### src/rtl/sja_bus_target_pkg.sv
// sja_bus_target shared types and constants.
// FSM encoding, register map and bus control bundle.
package sja_bus_target_pkg;

  typedef enum logic [2:0] {
    ST_IDLE = 3'd0,
    ST_ADDR = 3'd1,
    ST_SEL  = 3'd2,
    ST_RD   = 3'd3,
    ST_WR   = 3'd4
  } state_e;

  localparam logic [7:0] REG_IR      = 8'h03;
  localparam logic [7:0] REG_IER     = 8'h04;
  localparam logic [7:0] UNIMP_RDATA = 8'hFF;

  typedef struct packed {
    logic ale;
    logic cs_n;
    logic rd_n;
    logic wr_n;
  } bus_ctl_t;

  localparam bus_ctl_t CTL_IDLE = '{
    ale:  1'b0,
    cs_n: 1'b1,
    rd_n: 1'b1,
    wr_n: 1'b1
  };

endpackage

### src/rtl/sja_bus_target_sync_nff.sv
// sync_nff: N-deep, W-wide input synchronizer.
// Reset loads RST_VAL so idle bus levels never look like edges.
module sync_nff #(
  parameter int         W       = 1,
  parameter int         STAGES  = 2,
  parameter logic [W-1:0] RST_VAL = '0
) (
  input  logic         clk,
  input  logic         rst_n,
  input  logic [W-1:0] d,
  output logic [W-1:0] q
);

  logic [W-1:0] sr [STAGES];

  always_ff @(posedge clk or negedge rst_n) begin
    if (!rst_n) begin
      for (int i = 0; i < STAGES; i++) begin
        sr[i] <= RST_VAL;
      end
    end else begin
      sr[0] <= d;
      for (int i = 1; i < STAGES; i++) begin
        sr[i] <= sr[i-1];
      end
    end
  end

  assign q = sr[STAGES-1];

endmodule

### src/rtl/sja_bus_target.sv
// sja_bus_target: SJA1000-style Intel-mode bus responder.
// Emulates a CAN-controller register window with IR/IER interrupt.
module sja_bus_target
  import sja_bus_target_pkg::*;
#(
  parameter int NREGS       = 32,
  parameter int SYNC_STAGES = 2
) (
  input  logic       SYSCLK,
  input  logic       SYSRST_N,
  input  logic       BUS_ALE,
  input  logic       BUS_CS_N,
  input  logic       BUS_RD_N,
  input  logic       BUS_WR_N,
  input  logic [7:0] AD_IN,
  output logic [7:0] AD_OUT,
  output logic       AD_OE,
  input  logic [7:0] EVT_IN,
  output logic       REG_WE,
  output logic [7:0] REG_ADDR,
  output logic [7:0] REG_WDATA,
  output logic       INT_N
);

  localparam int AW = $clog2(NREGS);

  bus_ctl_t   ctl_raw;
  bus_ctl_t   ctl_s;
  logic [7:0] ad_s;

  state_e     state_q;
  state_e     state_d;
  logic [7:0] addr_q;
  logic [7:0] addr_d;
  logic [7:0] rdata_q;
  logic [7:0] rd_val;
  logic [7:0] wdata_q;
  logic [7:0] ir_q;
  logic [7:0] ier_q;
  logic       int_n_q;
  logic       we_q;
  logic [7:0] reg_addr_q;
  logic [7:0] reg_wdata_q;
  logic       rd_exit;
  logic       wr_exit;
  logic       rd_load;
  logic       ir_clr;
  logic [7:0] mem_q [NREGS];

  function automatic logic implemented(input logic [7:0] a);
    return {1'b0, a} < 9'(NREGS);
  endfunction

  assign ctl_raw = '{
    ale:  BUS_ALE,
    cs_n: BUS_CS_N,
    rd_n: BUS_RD_N,
    wr_n: BUS_WR_N
  };

  sync_nff #(
    .W       (4),
    .STAGES  (SYNC_STAGES),
    .RST_VAL (CTL_IDLE)
  ) u_sync_ctl (
    .clk   (SYSCLK),
    .rst_n (SYSRST_N),
    .d     (ctl_raw),
    .q     (ctl_s)
  );

  sync_nff #(
    .W       (8),
    .STAGES  (SYNC_STAGES),
    .RST_VAL (8'h00)
  ) u_sync_ad (
    .clk   (SYSCLK),
    .rst_n (SYSRST_N),
    .d     (AD_IN),
    .q     (ad_s)
  );

  // In RD/WR the strobe was low on entry, so a high level is the rising edge.
  always_comb begin
    state_d = state_q;
    rd_exit = 1'b0;
    wr_exit = 1'b0;
    unique case (state_q)
      ST_IDLE: begin
        if (ctl_s.ale) state_d = ST_ADDR;
      end
      ST_ADDR: begin
        if (!ctl_s.ale) state_d = ST_SEL;
      end
      ST_SEL: begin
        if (ctl_s.ale) begin
          state_d = ST_ADDR;
        end else if (!ctl_s.cs_n && !ctl_s.wr_n) begin
          state_d = ST_WR;
        end else if (!ctl_s.cs_n && !ctl_s.rd_n) begin
          state_d = ST_RD;
        end
      end
      ST_RD: begin
        if (ctl_s.rd_n || ctl_s.cs_n) begin
          state_d = ST_SEL;
          rd_exit = 1'b1;
        end
      end
      ST_WR: begin
        if (ctl_s.wr_n || ctl_s.cs_n) begin
          state_d = ST_SEL;
          wr_exit = 1'b1;
        end
      end
      default: state_d = ST_IDLE;
    endcase
  end

  assign addr_d = (state_q == ST_ADDR) ? ad_s : addr_q;

  assign rd_load =
    ((state_d == ST_SEL) && (state_q != ST_SEL)) ||
    ((state_d == ST_RD) && (state_q == ST_SEL));

  always_comb begin
    rd_val = UNIMP_RDATA;
    if (implemented(addr_d)) begin
      unique case (1'b1)
        (addr_d == REG_IR):  rd_val = ir_q;
        (addr_d == REG_IER): rd_val = ier_q;
        default:             rd_val = mem_q[addr_d[AW-1:0]];
      endcase
    end
  end

  assign ir_clr = rd_exit && (addr_q == REG_IR);

  always_ff @(posedge SYSCLK or negedge SYSRST_N) begin
    if (!SYSRST_N) begin
      state_q     <= ST_IDLE;
      addr_q      <= 8'h00;
      rdata_q     <= 8'h00;
      wdata_q     <= 8'h00;
      ir_q        <= 8'h00;
      ier_q       <= 8'h00;
      int_n_q     <= 1'b1;
      we_q        <= 1'b0;
      reg_addr_q  <= 8'h00;
      reg_wdata_q <= 8'h00;
    end else begin
      state_q <= state_d;
      addr_q  <= addr_d;
      if (rd_load) rdata_q <= rd_val;
      if ((state_q == ST_WR) && !wr_exit) wdata_q <= ad_s;
      // A same-cycle event wins over the read-clear.
      ir_q <= (ir_clr ? 8'h00 : ir_q) | EVT_IN;
      if (wr_exit && (addr_q == REG_IER)) ier_q <= wdata_q;
      int_n_q <= ~|(ir_q & ier_q);
      we_q    <= wr_exit;
      if (wr_exit) begin
        reg_addr_q  <= addr_q;
        reg_wdata_q <= wdata_q;
      end
    end
  end

  always_ff @(posedge SYSCLK or negedge SYSRST_N) begin
    if (!SYSRST_N) begin
      for (int i = 0; i < NREGS; i++) begin
        mem_q[i] <= 8'h00;
      end
    end else if (wr_exit && implemented(addr_q) &&
                 (addr_q != REG_IR) && (addr_q != REG_IER)) begin
      mem_q[addr_q[AW-1:0]] <= wdata_q;
    end
  end

  assign AD_OUT    = rdata_q;
  assign AD_OE     = ~BUS_CS_N & ~BUS_RD_N;
  assign REG_WE    = we_q;
  assign REG_ADDR  = reg_addr_q;
  assign REG_WDATA = reg_wdata_q;
  assign INT_N     = int_n_q;

endmodule

### config.mk
export PLATFORM = asap7
export DESIGN_NAME = sja_bus_target
export DESIGN_NICKNAME = d
export VERILOG_FILES = /design/src/rtl/sja_bus_target_pkg.sv /design/src/rtl/sja_bus_target_sync_nff.sv /design/src/rtl/sja_bus_target.sv
export SDC_FILE = /design/constraint.sdc
export NUM_CORES = 1
export LEC_CHECK = 0
export ABC_AREA = 1
export BUFFER_PORTS_ARGS = -buffer_cell BUFx2_ASAP7_75t_R
export CAP_MARGIN = 5
export CORE_AREA = 1 1 31.4 24
export CORNER = BC
export CTS_BUF_LIST = BUFx4_ASAP7_75t_R BUFx8_ASAP7_75t_R
export DETAILED_ROUTE_END_ITERATION = 8
export DIE_AREA = 0 0 32.4 25
export HOLD_SLACK_MARGIN = 3.0
export MAX_ROUTING_LAYER = M5
export PLACE_DENSITY = 0.63
export SETUP_SLACK_MARGIN = 10.0
export SLEW_MARGIN = 10
export SYNTH_ARGS = -nofsm -noshare
export SYNTH_HDL_FRONTEND = slang
export SYNTH_SLANG_ARGS = --single-unit
### constraint.sdc
# times in ps, capacitances in fF
create_clock -name SYSCLK -period 250 [get_ports SYSCLK]
set_input_delay 25 -clock SYSCLK [delete_from_list [all_inputs] [get_ports SYSCLK]]
set_output_delay 25 -clock SYSCLK [all_outputs]
set_load 1 [all_outputs]
==> flow_summary.toml, run 1 <==
[run_status]
outcome = "finished, violations left"
violations = "negative setup slack"

[logic_synthesis]
syn_area_per_cell_um2 = 0.1494
synth_xor_area_frac = 0
synth_compound_area_frac = 0.3149
yosys.area_share.adder = 0
synth_comb_area_leader = "compound AO/OA/AOI/OAI gates"
ys_seq_area_frac = 0.4494
ys_types = 36
synthesis.area_um2 = 274.1
synth_cells = 1835
synth_warnings = 1
ys_seq_elements = 325
synthSimpleGateAreaFrac = 0.1525

[routing]
routed_wl_mm = 7.377
antenna_left = 0
dr.pass1.iters = 4
wl_m4_mm = 1.017
avgViaCountPerCell = 7.569
drc_errors = 0
wire_per_inst_um = 2.764
wl_m2_mm = 2.867
vias = 20200
wl_m3_mm = 3.337
detail_route.iter0.violations = 480

[clock_tree]
numClockSinks = 325
insertion_delay_ps = 67
ctsRootBufferMaster = "BUFx8"
cts_tree = "done"
cts_buffers = 38
clk_pin_slew_ps = 13
htreeDepth = 2
cts_buffer_depth = 3

[timing]
slew_headroom = 0.2548
report.final.slew_viol_count = 0
hold_violations = 0
setup_viol = 162
tns_ps = -991.8
worstMarginPinSlew_ps = 238.5
max_freq_mhz = 3582
fin_ws_ps = -29.15
period_share = 1.117
fin_crit_ps = 279.2
skew_ps = 5.814
rsz0062_at_grt = "yes"

[cells_and_area]
final_nets = 2454
largest_register_ff_count = 240
synthToLayoutAreaGrowth_pct = 22.33
layoutNonFillerInstCount = 2669
fillerInstances = 3308
mostFrequentLayoutCells = "325 x DFFASRHQNx1, 325 x TIEHIx1, 300 x OAI21x1"
antennaDiodeCount = 0
top_register = "mem_q"
drive_gt1_frac = 0.2429

[die]
die_y_um = 25
core_area_um2 = 688.3
num_io_pins = 49
die_x_um = 32.40
start_util = 0.3983
dieArea_um2 = 810.0
num_rows = 84

[placement]
dp_cells = 2434
portBuffers = 48
dp_hpwl_mm = 4.932
gp_congestion = 0.6873

[run]
maxCapViolations = 0

[global_route]
grt.total_usage = 0.1429
grt_pass1_wl_mm = 10.83
grt_pass1_vias = 17540
grt_remaining_overflow = 0
grt_max_degree = 62

[critical_path]
end_kind = "flip-flop"
worstSetupStartpointType = "flip-flop"
criticalPathCategory = "reg2reg"
arrival_ps = 330
crit_fanout = 20
cp.required_ps = 301

[pwr]
p_leak_uw = 0.1728
p_per_area_nw_per_um2 = 21090
vdd_drop_max_v = 0.01095

[hold_path]
hold_class = "in2async"
==> per-layer routing <==
metal  global-route usage  share of wire  up-vias
M7                      -              0        -
M3                 0.1977           0.45     1469
M1                      -              -     6979
M2                 0.2943           0.39    11620
M4                0.03024           0.14      139
M5                0.01916          0.021        0
M6                      -              0        0
==> cells in the mapped netlist <==
master       instances  share of area
AND3x1               9         0.0029
AND3x4               1        0.00074
BUFx3               23         0.0073
INVx2                4        0.00085
AND5x1               1        0.00043
TIEHIx1              1        0.00016
AND2x2               9         0.0029
OR4x1                1        0.00037
BUFx6f              15         0.0080
BUFx4f               7         0.0030
INVx4                4         0.0013
NOR2x1             229          0.073
BUFx2               85          0.023
OA211x2              1        0.00043
OAI21x1            300           0.13
OA21x2              27          0.010
AOI22x1              3         0.0016
OR2x2                1        0.00032
NAND2x2             32          0.017
AND2x4               1        0.00053
NAND3x1             13         0.0076
AO32x1               1        0.00043
BUFx5                1        0.00043
INVx1              134          0.021
AOI21x1            224          0.095
OR5x1                1        0.00043
INVx6                1        0.00043
BUFx12f             18          0.017
AND3x2               4         0.0015
AND4x1               3         0.0011
NAND2x1             66          0.021
NOR3x1              35          0.020
NOR2x2               4         0.0021
INVx3                2        0.00053
AO21x1             249          0.079
DFFASRHQNx1        325           0.45
==> per-stage QoR <==
step / worst slack (ps) / cell area, µm² / hold slack [ps] / utilization / total power [µW]
2_1_floorplan: -7.466 / 289.1 / -0.7917 / - / 3986
3_3_place_gp: -18.07 / 301.5 / 26.06 / 0.4380 / 4948
3_5_place_dp: -18.25 / 301.5 / 26.12 / 0.4380 / 4963
4_1_cts: -16.54 / 328.0 / 8.536 / 0.4765 / 6837
5_1_grt: -34.40 / 335.4 / 10.85 / 0.4872 / 7254
6_report: -29.15 / 335.4 / 12.64 / 0.4872 / 7073
==> critical path: stages (launching register included) <==
cell	delay [ps]
DFFASRHQNx1	42
BUFx6f	17
NAND2x2	10
NOR2x2	15
BUFx3	19
NAND2x2	10
NAND2x2	21
BUFx12f	22
NOR2x1	16
OAI21x1	11
AOI21x1	11
OAI21x1	13
NAND2x1	14
NAND2x1	8
AOI21x1	9
==> layout make-up <==
type / instances / area (µm²) / area share
multi-input cells: 1222 / 135.0 / 0.4025
flip-flops and latches: 325 / 123.2 / 0.3674
repair buffers: 374 / 39.82 / 0.1187
tie cells: 325 / 14.22 / 0.04239
clock buffers: 59 / 9.594 / 0.02861
inverters: 145 / 6.765 / 0.02017
well taps: 211 / 6.153 / 0.01835
clock inverters: 7 / 0.5395 / 0.001609
repair inverters: 1 / 0.08748 / 0.0002608
==> logic make-up after synthesis <==
family | count (synthesis)
buf+inv | 294
simple gates | 410
other cells | 1
flops | 325
compound gates | 805
==> path summary, 6_finish.rpt <==
check,cells after the start,slack (ps),end,from
max reg2reg,14,-29,AD_OUT[6]$_DFFE_PN0P_,state_q[2]$_DFF_PN0_
min reg2reg,1,30,u_sync_ctl.q[3]$_DFF_PN0_,u_sync_ctl.sr[7]$_DFF_PN0_
min in group SYSCLK,6,16,u_sync_ctl.sr[7]$_DFF_PN0_,BUS_ALE
max,14,-29,AD_OUT[6]$_DFFE_PN0P_,state_q[2]$_DFF_PN0_
min,5,13,u_sync_ad.sr[8]$_DFF_PN0_,SYSRST_N
max in group asynchronous,5,111,u_sync_ctl.q[0]$_DFF_PN1_,SYSRST_N
==> where the power goes <==
part	internal [µW]	switching, µW	leakage (µW)	total (µW)
Clock	988	747	0.00859	1740
Combinational	1240	2630	0.131	3870
Sequential	1340	130	0.0334	1470
==> timing repair <==
action                                  in CTS  in global routing
hold endpoints to repair                   112                  0
hold buffers                                97                  0
pin swaps                                   58                 44
cloned                                      18                  2
endpoints found under the setup margin     223                247
resized for setup                          112                 64
setup buffers                               27                 26
Power figures use the tool's default switching activity.
==> run 2, diff against run 1 <==
--- a/config.mk
+++ b/config.mk
@@ -14,7 +14,6 @@
 export DETAILED_ROUTE_END_ITERATION = 8
 export DIE_AREA = 0 0 32.4 25
 export HOLD_SLACK_MARGIN = 3.0
-export MAX_ROUTING_LAYER = M5
 export PLACE_DENSITY = 0.63
 export SETUP_SLACK_MARGIN = 10.0
 export SLEW_MARGIN = 10
==> run 2 against run 1 <==
The flow still finishes with violations (negative setup slack). Hold slack lost 3.3 ps. Cell area down 0.37%. Largest cell class unchanged. Die area unchanged. Flip-flop and latch count unchanged. Utilization decreased by 0.18 points. Non-clock buffer count decreased by 6. Fmax grew 4.7%. Combinational power is 2% lower.
==> flow_summary.toml, run 2 (synthesis gave the netlist of run 1 again) <==
[routing]
wire_per_inst_um = 2.760
routed_wl_mm = 7.345
detail_route.iter0.violations = 443
dr.pass1.iters = 4
antenna_left = 0
drc_errors = 0
vias = 20380
avgViaCountPerCell = 7.660

[timing]
fin_crit_ps = 266.6
period_share = 1.066
slew_headroom = 0.5805
rsz0062_at_grt = "yes"
max_freq_mhz = 3751
setup_viol = 177
skew_ps = 5.836
worstMarginPinSlew_ps = 134.2
fin_ws_ps = -16.61
hold_violations = 0
report.final.slew_viol_count = 0

[critical_path]
critPathBufInv = 4
crit_fanout = 8
criticalPathCategory = "reg2reg"
cp.required_ps = 298
end_kind = "flip-flop"
cp_top_family = "simple AND/OR/NAND/NOR gates"
critPathMaxStageDelay_ps = 50
cpMostUsedCell = "AND3x4"
arrival_ps = 315
worstSetupStartpointType = "flip-flop"
path_cells = "BUFx3 > AND3x4 > AND2x4 > AND3x4 > NAND2x2 > INVx4 > BUFx6f > AND3x4 > BUFx6f > NAND2x2 > OAI21x1"
crit_slowest_cell = "DFFASRHQNx1"

[run_status]
violations = "negative setup slack"
outcome = "finished, violations left"

[die]
die_y_um = 25
dieArea_um2 = 810.0
num_io_pins = 49
die_x_um = 32.40
start_util = 0.3983
num_rows = 84
core_area_um2 = 688.3

[clock_tree]
cts_buffer_depth = 3
insertion_delay_ps = 67
htreeDepth = 2
ctsRootBufferMaster = "BUFx8"
numClockSinks = 325
clk_pin_slew_ps = 12
cts_tree = "done"
cts_buffers = 37

[cells_and_area]
mostFrequentLayoutCells = "325 x DFFASRHQNx1, 325 x TIEHIx1, 300 x OAI21x1"
largest_register_ff_count = 240
layoutNonFillerInstCount = 2661
drive_gt1_frac = 0.2335
fillerInstances = 3253
fin_util = 0.4855
top_register = "mem_q"
final_nets = 2450
synthToLayoutAreaGrowth_pct = 21.88
antennaDiodeCount = 0

[pwr]
switchingPower_uw = 3473
switching_share = 0.5016
p_clk_frac = 0.238
p_leak_uw = 0.1723
p_per_area_nw_per_um2 = 20720
p_int_uw = 3451
seqPwrFrac = 0.212
combPwrFrac = 0.551
vdd_drop_max_v = 0.01112

[global_route]
grt_pass1_wl_mm = 10.88
grt_max_degree = 64
grt.total_usage = 0.1095
grt_pass1_vias = 17660
grt_remaining_overflow = 0

[placement]
portBuffers = 48
dp_hpwl_mm = 4.937
gp_congestion = 0.6025
dp_cells = 2442

[hold_path]
hold_class = "in2reg"

[run]
maxCapViolations = 0
==> run 2: final cells by class <==
type / instances / area [µm²] / share of cell area
clock buffers: 55 / 8.967 / 0.02683
clock inverters: 6 / 0.4374 / 0.001309
inverters: 145 / 6.794 / 0.02033
multi-input cells: 1224 / 134.4 / 0.4023
flip-flops and latches: 325 / 123.2 / 0.3687
well taps: 211 / 6.153 / 0.01841
tie cells: 325 / 14.22 / 0.04254
repair buffers: 368 / 39.79 / 0.1191
repair inverters: 2 / 0.1750 / 0.0005236
==> run 2: power by group through the flow <==
stage | logic, µW | registers [µW] | clock network (µW)
2_1_floorplan | 2550 | 1440 | 0
3_3_place_gp | 3410 | 1500 | 0
3_5_place_dp | 3430 | 1500 | 0
4_1_cts | 3680 | 1470 | 1650
5_1_grt | 3920 | 1470 | 1710
6_report | 3810 | 1470 | 1650
==> run 2: per-stage QoR <==
step | cell area [µm²] | hold WS (ps) | worst slack [ps] | total power (µW) | TNS (ps)
after floorplan | 289.1 | -0.7917 | -7.466 | 3986 | -181.9
after global placement | 301.6 | 26.09 | -13.68 | 4908 | -162.0
after detailed placement | 301.6 | 26.11 | -14.32 | 4921 | -156.9
after CTS | 330.3 | 3.088 | -9.593 | 6796 | -641.2
after global routing | 334.1 | 6.040 | -22.10 | 7103 | -2226
final | 334.1 | 9.374 | -16.61 | 6924 | -1352
==> run 2: worst paths after layout <==
check	start	endpoint	slack (ps)	depth (start not counted)
max	state_q[1]$_DFF_PN0_	mem_q[143]$_DFFE_PN0P_	-17	11
min	BUS_CS_N	u_sync_ctl.sr[6]$_DFF_PN1_	9	5
max reg2reg	state_q[1]$_DFF_PN0_	mem_q[143]$_DFFE_PN0P_	-17	11
min reg2reg	u_sync_ad.sr[12]$_DFF_PN0_	u_sync_ad.q[4]$_DFF_PN0_	30	1
max in group asynchronous	SYSRST_N	mem_q[12]$_DFFE_PN0P_	146	7
min in group asynchronous	SYSRST_N	u_sync_ad.sr[11]$_DFF_PN0_	12	5
==> run 2: worst register-to-register path, delay by kind of cell, from the launching register on <==
family,cells,stage delay [ps]
AND/OR/NAND/NOR,6,110
buffers and inverters,4,75
flip-flops,1,50
AO/OA/AOI/OAI,1,15
==> run 2: per-layer routing <==
layer | track usage | up-vias | wire [µm] | share of wire
M1 | - | 6971 | - | -
M3 | 0.2046 | 1562 | 3386 | 0.46
M4 | 0.03885 | 128 | 1029 | 0.14
M5 | 0.01371 | 0 | 110 | 0.015
M7 | 0 | - | 0 | 0
M2 | 0.2812 | 11720 | 2818 | 0.38
M6 | 0 | 0 | 0 | 0
==> run 2: timing repair <==
item,in CTS,in global routing
gates cloned,15,3
endpoints found under the hold margin,88,0
setup buffers,35,7
pin swaps,67,41
gates resized for setup,122,41
hold buffers,96,0
setup endpoints to repair,219,248
==> run 3, diff against run 2 <==
--- a/config.mk
+++ b/config.mk
@@ -8,13 +8,15 @@
 export ABC_AREA = 1
 export BUFFER_PORTS_ARGS = -buffer_cell BUFx2_ASAP7_75t_R
 export CAP_MARGIN = 5
+export CELL_PAD_IN_SITES_DETAIL_PLACEMENT = 1
+export CELL_PAD_IN_SITES_GLOBAL_PLACEMENT = 1
 export CORE_AREA = 1 1 31.4 24
 export CORNER = BC
 export CTS_BUF_LIST = BUFx4_ASAP7_75t_R BUFx8_ASAP7_75t_R
 export DETAILED_ROUTE_END_ITERATION = 8
 export DIE_AREA = 0 0 32.4 25
 export HOLD_SLACK_MARGIN = 3.0
-export PLACE_DENSITY = 0.63
+export PLACE_DENSITY = 0.72
 export SETUP_SLACK_MARGIN = 10.0
 export SLEW_MARGIN = 10
 export SYNTH_ARGS = -nofsm -noshare
==> run 3 against run 2 <==
Non-clock buffer count down 4. Register-to-register slack got worse by 8 ps. The flow still finishes with violations (negative setup slack). Combinational power is 3% higher. Sequential power barely moved. Global-route usage rose by 0.55 points. Clock skew shrank 0.15 ps. Hold slack improved by 2.7 ps. Critical endpoint is now AD_OUT[1]$_DFFE_PN0P_. Clock power grew 7%. Flip-flop and latch count unchanged. First-iteration DRC count down 2.5%.
==> flow_summary.toml, run 3 (synthesis gave the netlist of run 1 again) <==
[placement]
dp_hpwl_mm = 5.071
gp_congestion = 0.6038
portBuffers = 48

[die]
num_rows = 84
core_area_um2 = 688.3
start_util = 0.3983
num_io_pins = 49
die_x_um = 32.40
die_y_um = 25
dieArea_um2 = 810.0

[routing]
detail_route.iter0.violations = 432
wl_m3_mm = 3.711
drc_errors = 0
vias = 20610
avgViaCountPerCell = 7.739
wl_m2_mm = 2.991
antenna_left = 0
dr.pass1.iters = 4
routed_wl_mm = 7.806
wire_per_inst_um = 2.931
wl_m4_um = 986

[global_route]
grt.total_usage = 0.1149
grt_pass1_wl_mm = 11.41
grt_max_degree = 109
grt_remaining_overflow = 0
grt_pass1_vias = 18520

[timing]
period_share = 1.098
skew_ps = 5.688
hold_violations = 0
slew_headroom = 0.2748
report.final.slew_viol_count = 0
tns_ps = -2414
worstMarginPinSlew_ps = 232.1
rsz0062_at_grt = "yes"
setup_viol = 238
max_freq_mhz = 3641
fin_ws_ps = -24.61
fin_crit_ps = 274.6

[cells_and_area]
fillerInstances = 4294
final_nets = 2444
drive_gt1_frac = 0.2435
antennaDiodeCount = 0
top_register = "mem_q"
synthToLayoutAreaGrowth_pct = 22.63
largest_register_ff_count = 240
mostFrequentLayoutCells = "325 x DFFASRHQNx1, 325 x TIEHIx1, 300 x OAI21x1"

[pwr]
p_per_area_nw_per_um2 = 21240
p_leak_uw = 0.1739
vdd_drop_max_v = 0.008506
power_uw = 7142

[clock_tree]
insertion_delay_ps = 67
cts_buffers = 38
clk_pin_slew_ps = 13
ctsRootBufferMaster = "BUFx8"
cts_tree = "done"
htreeDepth = 2
cts_buffer_depth = 3
numClockSinks = 325

[critical_path]
worstSetupStartpointType = "flip-flop"
end_kind = "flip-flop"
r2r-end = "AD_OUT[1]$_DFFE_PN0P_"
arrival_ps = 325
r2r_slack_ps = -25
crit_start = "state_q[2]$_DFF_PN0_"
r2r-start = "state_q[2]$_DFF_PN0_"
criticalPathCategory = "reg2reg"
cp.required_ps = 300
worstRegToRegCells = 14
crit_fanout = 24

[hold_path]
hold_class = "in2async"

[run]
maxCapViolations = 0

[run_status]
violations = "negative setup slack"
outcome = "finished, violations left"
[run 3: cell count changes in the layout (fill, tap and decap cells not counted), sizes merged]
cell / before / now
BUF: 423 / 427
AND3: 18 / 17
NAND2: 103 / 102
[run 3: worst max-delay path by stage]
stage	endpoint	cells past startpoint
after CTS	AD_OUT[3]$_DFFE_PN0P_	14
after global routing	AD_OUT[6]$_DFFE_PN0P_	14
after floorplan	AD_OUT[3]$_DFFE_PN0P_	13
final	AD_OUT[1]$_DFFE_PN0P_	14
after global placement	AD_OUT[7]$_DFFE_PN0P_	11
after detailed placement	AD_OUT[7]$_DFFE_PN0P_	12
[run 3: repair_timing]
action	in CTS	in global routing
hold endpoints to repair	173	0
setup buffers	23	12
resized for setup	100	72
hold buffers	96	0
endpoints found under the setup margin	206	248
cloned	21	9
pin swaps	36	52
[run 3: cell type report]
| class | count | area (µm²) | share of cell area |
|---|---|---|---|
| multi-input cells | 1222 | 135.7 | 0.4036 |
| repair buffers | 364 | 39.67 | 0.1180 |
| clock inverters | 7 | 0.4811 | 0.001431 |
| tie cells | 325 | 14.22 | 0.04228 |
| well taps | 211 | 6.153 | 0.01830 |
| inverters | 145 | 6.794 | 0.02021 |
| repair inverters | 1 | 0.07290 | 0.0002168 |
| clock buffers | 63 | 9.929 | 0.02953 |
| flip-flops and latches | 325 | 123.2 | 0.3665 |
[run 3: power breakdown]
part	switching, µW	internal (µW)	total [µW]
logic	2700	1240	3940
registers	105	1340	1440
clock network	745	1010	1760
[run 3: through the flow]
stage	worst slack (ps)	area, µm²	hold WS (ps)	util	std cells
after floorplan	-7.466	289.1	-0.7917	-	2159
final	-24.61	336.2	12.08	0.4885	2663
after detailed placement	-30.18	301.9	24.22	0.4386	2432
after global routing	-27.76	336.2	14.03	0.4885	2663
after global placement	-26.63	301.9	23.92	0.4386	2432
after CTS	-16.29	328.2	10.64	0.4768	2642
[run 3: critical path: stages, from the launching register on]
cell         delay (ps)
DFFASRHQNx1          42
BUFx6f               15
NAND2x2               8
NOR2x2               13
BUFx6f               18
NAND2x2               9
BUFx4f               20
BUFx12f              20
AOI21x1              18
OAI21x1              10
AOI21x1              12
OAI21x1              12
AOI21x1              13
NOR2x1               11
AOI21x1              10
[run 3: per-layer routing]
metal	track usage	up-vias	part of all wire
M7	0	-	0
M4	0.03191	127	0.13
M1	-	6961	-
M3	0.2239	1430	0.48
M6	0	0	0
M2	0.2908	12090	0.38
M5	0.01641	0	0.015
